### src/rtl/dp_issue_ctrl.sv
`default_nettype none
// ============================================================================
// Module      : dp_issue_ctrl
// Description : Three-cycle issue/writeback controller for ARM data-processing
//               instructions. Holds R0-R15 and NZCV around an external ALU.
// Revision    : 1.0 - initial release
// ============================================================================
module dp_issue_ctrl (
    input  logic        clk,
    input  logic        rst,
    input  logic        instr_valid,
    input  logic [31:0] instr,
    output logic        instr_ready,
    output logic [31:0] alu_a,
    output logic [31:0] shift_data,
    output logic [7:0]  shift_num,
    output logic [2:0]  shift_op,
    output logic [3:0]  alu_op,
    output logic [3:0]  flags,
    input  logic [31:0] alu_f,
    input  logic [3:0]  alu_nzcv,
    output logic        done,
    output logic        executed,
    output logic        illegal,
    input  logic [3:0]  dbg_addr,
    output logic [31:0] dbg_data
);

    typedef enum logic [1:0] {
        ST_IDLE = 2'd0,
        ST_EXEC = 2'd1,
        ST_WB   = 2'd2
    } state_t;

    state_t      state_q, state_d;
    logic [31:0] instr_q, instr_d;
    logic [31:0] regs_q [16];
    logic [31:0] regs_d [16];
    logic [3:0]  flags_q, flags_d;
    logic [31:0] res_q, res_d;
    logic [3:0]  res_nzcv_q, res_nzcv_d;
    logic [31:0] alu_a_q, alu_a_d;
    logic [31:0] shift_data_q, shift_data_d;
    logic [7:0]  shift_num_q, shift_num_d;
    logic [2:0]  shift_op_q, shift_op_d;
    logic [3:0]  alu_op_q, alu_op_d;
    logic        done_q, done_d;
    logic        executed_q, executed_d;
    logic        illegal_q, illegal_d;

    logic        w_cond_pass;
    logic        w_illegal;
    logic        w_is_test;
    logic        w_n, w_z, w_c, w_v;

    assign w_n       = flags_q[3];
    assign w_z       = flags_q[2];
    assign w_c       = flags_q[1];
    assign w_v       = flags_q[0];
    assign w_illegal = (instr_q[27:26] != 2'b00);
    assign w_is_test = (instr_q[24:23] == 2'b10);

    always_comb begin
        w_cond_pass = 1'b0;
        case (instr_q[31:28])
            4'h0: w_cond_pass = w_z;
            4'h1: w_cond_pass = !w_z;
            4'h2: w_cond_pass = w_c;
            4'h3: w_cond_pass = !w_c;
            4'h4: w_cond_pass = w_n;
            4'h5: w_cond_pass = !w_n;
            4'h6: w_cond_pass = w_v;
            4'h7: w_cond_pass = !w_v;
            4'h8: w_cond_pass = w_c && !w_z;
            4'h9: w_cond_pass = !w_c || w_z;
            4'hA: w_cond_pass = (w_n == w_v);
            4'hB: w_cond_pass = (w_n != w_v);
            4'hC: w_cond_pass = !w_z && (w_n == w_v);
            4'hD: w_cond_pass = w_z || (w_n != w_v);
            4'hE: w_cond_pass = 1'b1;
            default: w_cond_pass = 1'b0;
        endcase
    end

    always_comb begin
        state_d      = state_q;
        instr_d      = instr_q;
        regs_d       = regs_q;
        flags_d      = flags_q;
        res_d        = res_q;
        res_nzcv_d   = res_nzcv_q;
        alu_a_d      = alu_a_q;
        shift_data_d = shift_data_q;
        shift_num_d  = shift_num_q;
        shift_op_d   = shift_op_q;
        alu_op_d     = alu_op_q;
        done_d       = 1'b0;
        executed_d   = 1'b0;
        illegal_d    = 1'b0;
        case (state_q)
            ST_IDLE: begin
                // Operands are latched on acceptance so they are stable for all of EXEC.
                if (instr_valid) begin
                    instr_d  = instr;
                    state_d  = ST_EXEC;
                    alu_a_d  = regs_q[instr[19:16]];
                    alu_op_d = instr[24:21];
                    if (instr[25]) begin
                        shift_data_d = {24'b0, instr[7:0]};
                        shift_num_d  = {3'b0, instr[11:8], 1'b0};
                        shift_op_d   = 3'b111;
                    end else if (!instr[4]) begin
                        shift_data_d = regs_q[instr[3:0]];
                        shift_num_d  = {3'b0, instr[11:7]};
                        shift_op_d   = {instr[6:5], 1'b0};
                    end else begin
                        shift_data_d = regs_q[instr[3:0]];
                        shift_num_d  = regs_q[instr[11:8]][7:0];
                        shift_op_d   = {instr[6:5], 1'b1};
                    end
                end
            end
            ST_EXEC: begin
                res_d      = alu_f;
                res_nzcv_d = alu_nzcv;
                done_d     = 1'b1;
                executed_d = w_cond_pass;
                illegal_d  = w_illegal;
                state_d    = ST_WB;
            end
            ST_WB: begin
                state_d = ST_IDLE;
                if (w_cond_pass && !w_illegal) begin
                    if (!w_is_test) begin
                        regs_d[instr_q[15:12]] = res_q;
                    end
                    if (instr_q[20] || w_is_test) begin
                        flags_d = res_nzcv_q;
                    end
                end
            end
            default: state_d = ST_IDLE;
        endcase
    end

    always_ff @(posedge clk) begin
        if (rst) begin
            state_q      <= ST_IDLE;
            instr_q      <= 32'd0;
            for (int i = 0; i < 16; i++) begin
                regs_q[i] <= 32'd0;
            end
            flags_q      <= 4'd0;
            res_q        <= 32'd0;
            res_nzcv_q   <= 4'd0;
            alu_a_q      <= 32'd0;
            shift_data_q <= 32'd0;
            shift_num_q  <= 8'd0;
            shift_op_q   <= 3'd0;
            alu_op_q     <= 4'd0;
            done_q       <= 1'b0;
            executed_q   <= 1'b0;
            illegal_q    <= 1'b0;
        end else begin
            state_q      <= state_d;
            instr_q      <= instr_d;
            regs_q       <= regs_d;
            flags_q      <= flags_d;
            res_q        <= res_d;
            res_nzcv_q   <= res_nzcv_d;
            alu_a_q      <= alu_a_d;
            shift_data_q <= shift_data_d;
            shift_num_q  <= shift_num_d;
            shift_op_q   <= shift_op_d;
            alu_op_q     <= alu_op_d;
            done_q       <= done_d;
            executed_q   <= executed_d;
            illegal_q    <= illegal_d;
        end
    end

    // A reset arriving during WB suppresses the retirement pulse in that same cycle.
    assign done        = done_q && !rst;
    assign executed    = executed_q && !rst;
    assign illegal     = illegal_q && !rst;
    assign instr_ready = (state_q == ST_IDLE);
    assign alu_a       = alu_a_q;
    assign shift_data  = shift_data_q;
    assign shift_num   = shift_num_q;
    assign shift_op    = shift_op_q;
    assign alu_op      = alu_op_q;
    assign flags       = flags_q;
    assign dbg_data    = regs_q[dbg_addr];

endmodule
`default_nettype wire

### config.mk
export PLATFORM = ihp-sg13g2
export DESIGN_NAME = dp_issue_ctrl
export DESIGN_NICKNAME = d
export VERILOG_FILES = /design/src/rtl/dp_issue_ctrl.sv
export SDC_FILE = /design/constraint.sdc
export NUM_CORES = 2
export LEC_CHECK = 0
export BUFFER_PORTS_ARGS = -buffer_cell sg13g2_buf_2
export CAP_MARGIN = 20
export CORE_AREA = 18 18 486 489
export DETAILED_ROUTE_END_ITERATION = 12
export DIE_AREA = 0 0 504 507
export HOLD_SLACK_MARGIN = 0.02
export SLEW_MARGIN = 20
export SYNTH_ARGS = -nofsm -noshare
export SYNTH_HDL_FRONTEND = slang
export SYNTH_SLANG_ARGS = --single-unit
### constraint.sdc
create_clock -name clk -period 1.9 [get_ports clk]
set_input_delay 0.095 -clock clk [delete_from_list [all_inputs] [get_ports clk]]
set_output_delay 0.095 -clock clk [all_outputs]
set_load 0.03 [all_outputs]
==> summary.md <==
| Metric | Value |
|---|---|
| Largest net degree at the start of global routing | `17` |
| Max_cap viols | `0` |
| Post-route design area | `0.0891 mm²` |
| Initial antenna violation count | `0` |
| Failing checks | `fanout limit` |
| Total gr overflow | `0` |
| Hold crit path type | `primary input to flip-flop` |
| Placed inst area | `0.0828 mm²` |
| Clock tree buffer depth | `3` |
| Register Area | `0.0317 mm²` |
| Area contributors post-synth | `dfrbpq_1, mux4_1, mux2_1` |
| Post-Syn Area per Cell | `23.1 µm²` |
| Cell Rows | `124` |
| 1st-pass router iterations | `4` |
| Post-Syn Instances | `~3,300` |
| Max-fanout violation count | `1` |
| PwrDens | `~390 mW/mm²` |
| Tcrit/Tclk final | `0.937` |
| Clock Sinks | `647` |
| Critical path peak fanout | `8` |
| Io pins | `194` |
| Initial Util | `0.348` |
| Top delay family on crit path | `simple AND/OR/NAND/NOR gates` |
| Post-layout util | `0.406` |
| Main synth FF type | `dfrbpq_1` |
| Yosys top cell area share | `0.415` |
| Crit path required time | `around 2.1 ns` |
| Data arrival, critical path | `2.02 ns` |
| Final Skew | `0.0195 ns` |
| Root Buffer | `buf_16` |
| Core ar. | `0.219 mm²` |
| Clk pwr share | `0.379` |
| Critical Path, Cell by Cell | `xor2_1, nor4_1, or4_1, and2_2, a22oi_1, buf_8, buf_2, mux2_1` |
| Slew Viols, Final | `0` |
| Metal3 WL | `between 80,000 and 90,000 µm` |
| Net switching power | `5.72 mW` |
| Sequential share of the synthesized area | `0.415` |
| Unique masters post-synth | `33` |
| Htree depth | `4` |
| RD Place Congestion | `0.498` |
| Tot Pwr | `around 34 mW` |
| Synth area leader | `dfrbpq_1` |
| Final #Nets | `4,441` |
| First-pass GRT wire length | `258,000 µm` |
| Clock period minus worst slack | `roughly 1.8 ns` |
| Area Overhead vs Synth | `16.7%` |
| Vias in the first global route | `30,500` |
| Sw frac | `0.166` |
| Comb pwr share | `0.080` |
| CTS Buf Count | `approximately 100` |
| Worst setup SP type | `flip-flop` |
| Tap cell count | `0` |
| Internal Power | `28.7 mW` |
| DRT Wirelength | `179,000 µm` |
| Worst slew margin | `0.812` |
| Slowest cell on crit path | `or4_1` |
| Worst-Margin Slew | `0.471 ns` |
| Die H | `507 µm` |
| Gr usage total | `0.0889` |
| WS Path Type | `flip-flop to flip-flop` |
| CTS tree | `done` |
| Leakage | `8720 nW` |
| Wire per inst | `40.9 µm` |
| Status | `finished with violations` |
| Yosys Warn Count | `1` |
| Slowest stage delay, CP | `0.30 ns` |
| Final-report hold violation count | `0` |
| Port bufs | `~190` |
| Multi-input gate area | `0.0384 mm²` |
| Initial DRC count | `1,449` |
| Die width | `504 µm` |
| Fill count | `~13,000` |
| Via count | `28,500` |
| Die area | `0.256 mm²` |
| Fin worst setup slack | `0.119 ns` |
| Buffer and inverter count on the worst path | `2` |
| Worst VDD drop | `0.00645 V` |
| Final setup vio count | `0` |
| Part of the power in registers | `0.541` |
| Ratio of cells with drive above 1 in the final layout | `0.134` |
| Clock transition at path regs | `0.03 ns` |
| Post-DR vias/cell | `between 6 and 7` |
| CP Capture Type | `flip-flop` |
| Remaining DRCs | `0` |
| WL Metal2 | `90,800 µm` |
| Detailed placement HPWL | `about 140,000 µm` |
| FF+latch count, synth | `647` |
| Synthesized area | `0.0763 mm²` |
| DR WL Metal4 | `3460 µm` |
| Dpl ws | `0.0480 ns` |
| Fmax | `0.561 GHz` |
| Post-DRT Antenna Nets | `0` |
| Clock Latency Late Sink | `0.37 ns` |
-- cell type report --
type | instances | area share
multi-input cells | 2112 | 0.431
flip-flops and latches | 647 | 0.356
repair buffers | 844 | 0.102
clock buffers | 113 | 0.0576
tie cells | 647 | 0.0527
inverters | 16 | 0.000978
clock inverters | 1 | 0.0000611
diodes | 1 | 0.0000611
-- logic make-up after synthesis --
kind of cell              share of synthesized area
and+or+nand+nor                               0.102
muxes                                         0.379
AOI/OAI and AO/OA                            0.0214
other                                     0.0000951
DFF                                           0.415
xor gates and xnor gates                   0.000380
buffers and inverters                        0.0818
-- Yosys cell counts, types with 5 or more instances --
cell	number
dfrbpq_1	647
nor2b_1	566
mux2_1	560
mux4_1	493
buf_1	372
nand2_1	178
a21oi_1	95
buf_2	78
nor3_1	54
nor2_1	46
buf_16	45
buf_8	23
o21ai_1	22
a221oi_1	21
a22oi_1	21
nand2b_1	20
inv_1	16
buf_4	11
nand3_1	8
and2_1	5
nor4_1	5
-- placed cells by master, fill, tap and decap left out, types with 2 or more instances in the layout --
master         netlist  final
tiehi                1    647
dfrbpq_1           647    644
nor2b_1            566    566
mux2_1             560    560
mux4_1             493    493
buf_2               78    325
buf_1              372    321
nand2_1            178    178
buf_16              45    120
a21oi_1             95     95
buf_8               23     67
buf_4               11     66
dlygate4sd3_1        0     58
nor3_1              54     54
nor2_1              46     46
o21ai_1             22     22
a22oi_1             21     21
a221oi_1            21     21
nand2b_1            20     20
inv_1               16     17
nand3_1              8      8
nor4_1               5      5
and2_1               5      4
or2_1                4      4
and3_1               3      3
dfrbpq_2             0      3
a21o_1               2      2
nand4_1              2      2
-- stage by stage --
step                TNS (ns)  std cells  hold slack [ns]
finish                     0       4381            0.167
global route          -0.173       4380           0.0886
CTS                  -0.0364       4371           0.0693
detailed placement         0       4199            0.270
global placement           0       4199            0.269
floorplan                  0       3951            0.201
-- path summary, 6_finish.rpt --
check	from	end	slack, ns	cells past startpoint
worst max-delay path	flags[0]	regs_q[93]	0.12	8
worst min-delay path	instr[11]	shift_num[2]	0.17	5
worst max register to register	flags[0]	regs_q[93]	0.12	8
worst min register to register	res_q[22]	res_q[22]	0.29	2
-- worst reg2reg max path, stage delays in order, from the launching register on --
cell and delay [ns]:
dfrbpq_2 0.20, xor2_1 0.19, nor4_1 0.08, or4_1 0.30
and2_2 0.18, a22oi_1 0.21, buf_8 0.16, buf_2 0.16
mux2_1 0.19
-- power groups by stage --
stage / sequential (mW) / clock [mW] / combinational, mW
2_1_floorplan: 18.8 / 0 / 1.94
3_3_place_gp: 18.8 / 0 / 2.65
3_5_place_dp: 18.8 / 0 / 2.65
4_1_cts: 18.6 / 13.1 / 2.73
5_1_grt: 18.6 / 13.6 / 2.90
6_report: 18.6 / 13.1 / 2.75
-- registers in the layout, summed over array words and instances (netlist names), 2 cells and up --
register / count
flags: 4
shift_num: 8
shift_data: 32
state_q: 2
alu_a: 32
res_q: 32
res_nzcv_q: 4
instr_q: 15
shift_op: 3
regs_q: 512
-- repair_timing --
| item | in CTS | in global routing |
|---|---|---|
| gates resized for setup | 0 | 13 |
| pin swaps | 1 | 9 |
| hold buffers | 58 | 0 |
| setup endpoints to repair | 3 | 355 |
| endpoints found under the hold margin | 62 | 0 |
| setup buffers | 0 | 9 |
-- layer usage --
| metal | vias up | share of wire | GRT usage |
|---|---|---|---|
| Metal2 | 13600 | 0.51 | 0.206 |
| Metal5 | - | 0.00020 | 0 |
| Metal1 | 14500 | - | - |
| Metal3 | 439 | 0.47 | 0.153 |
| Metal4 | 3 | 0.019 | 0.00190 |
Power figures use the tool's default switching activity.
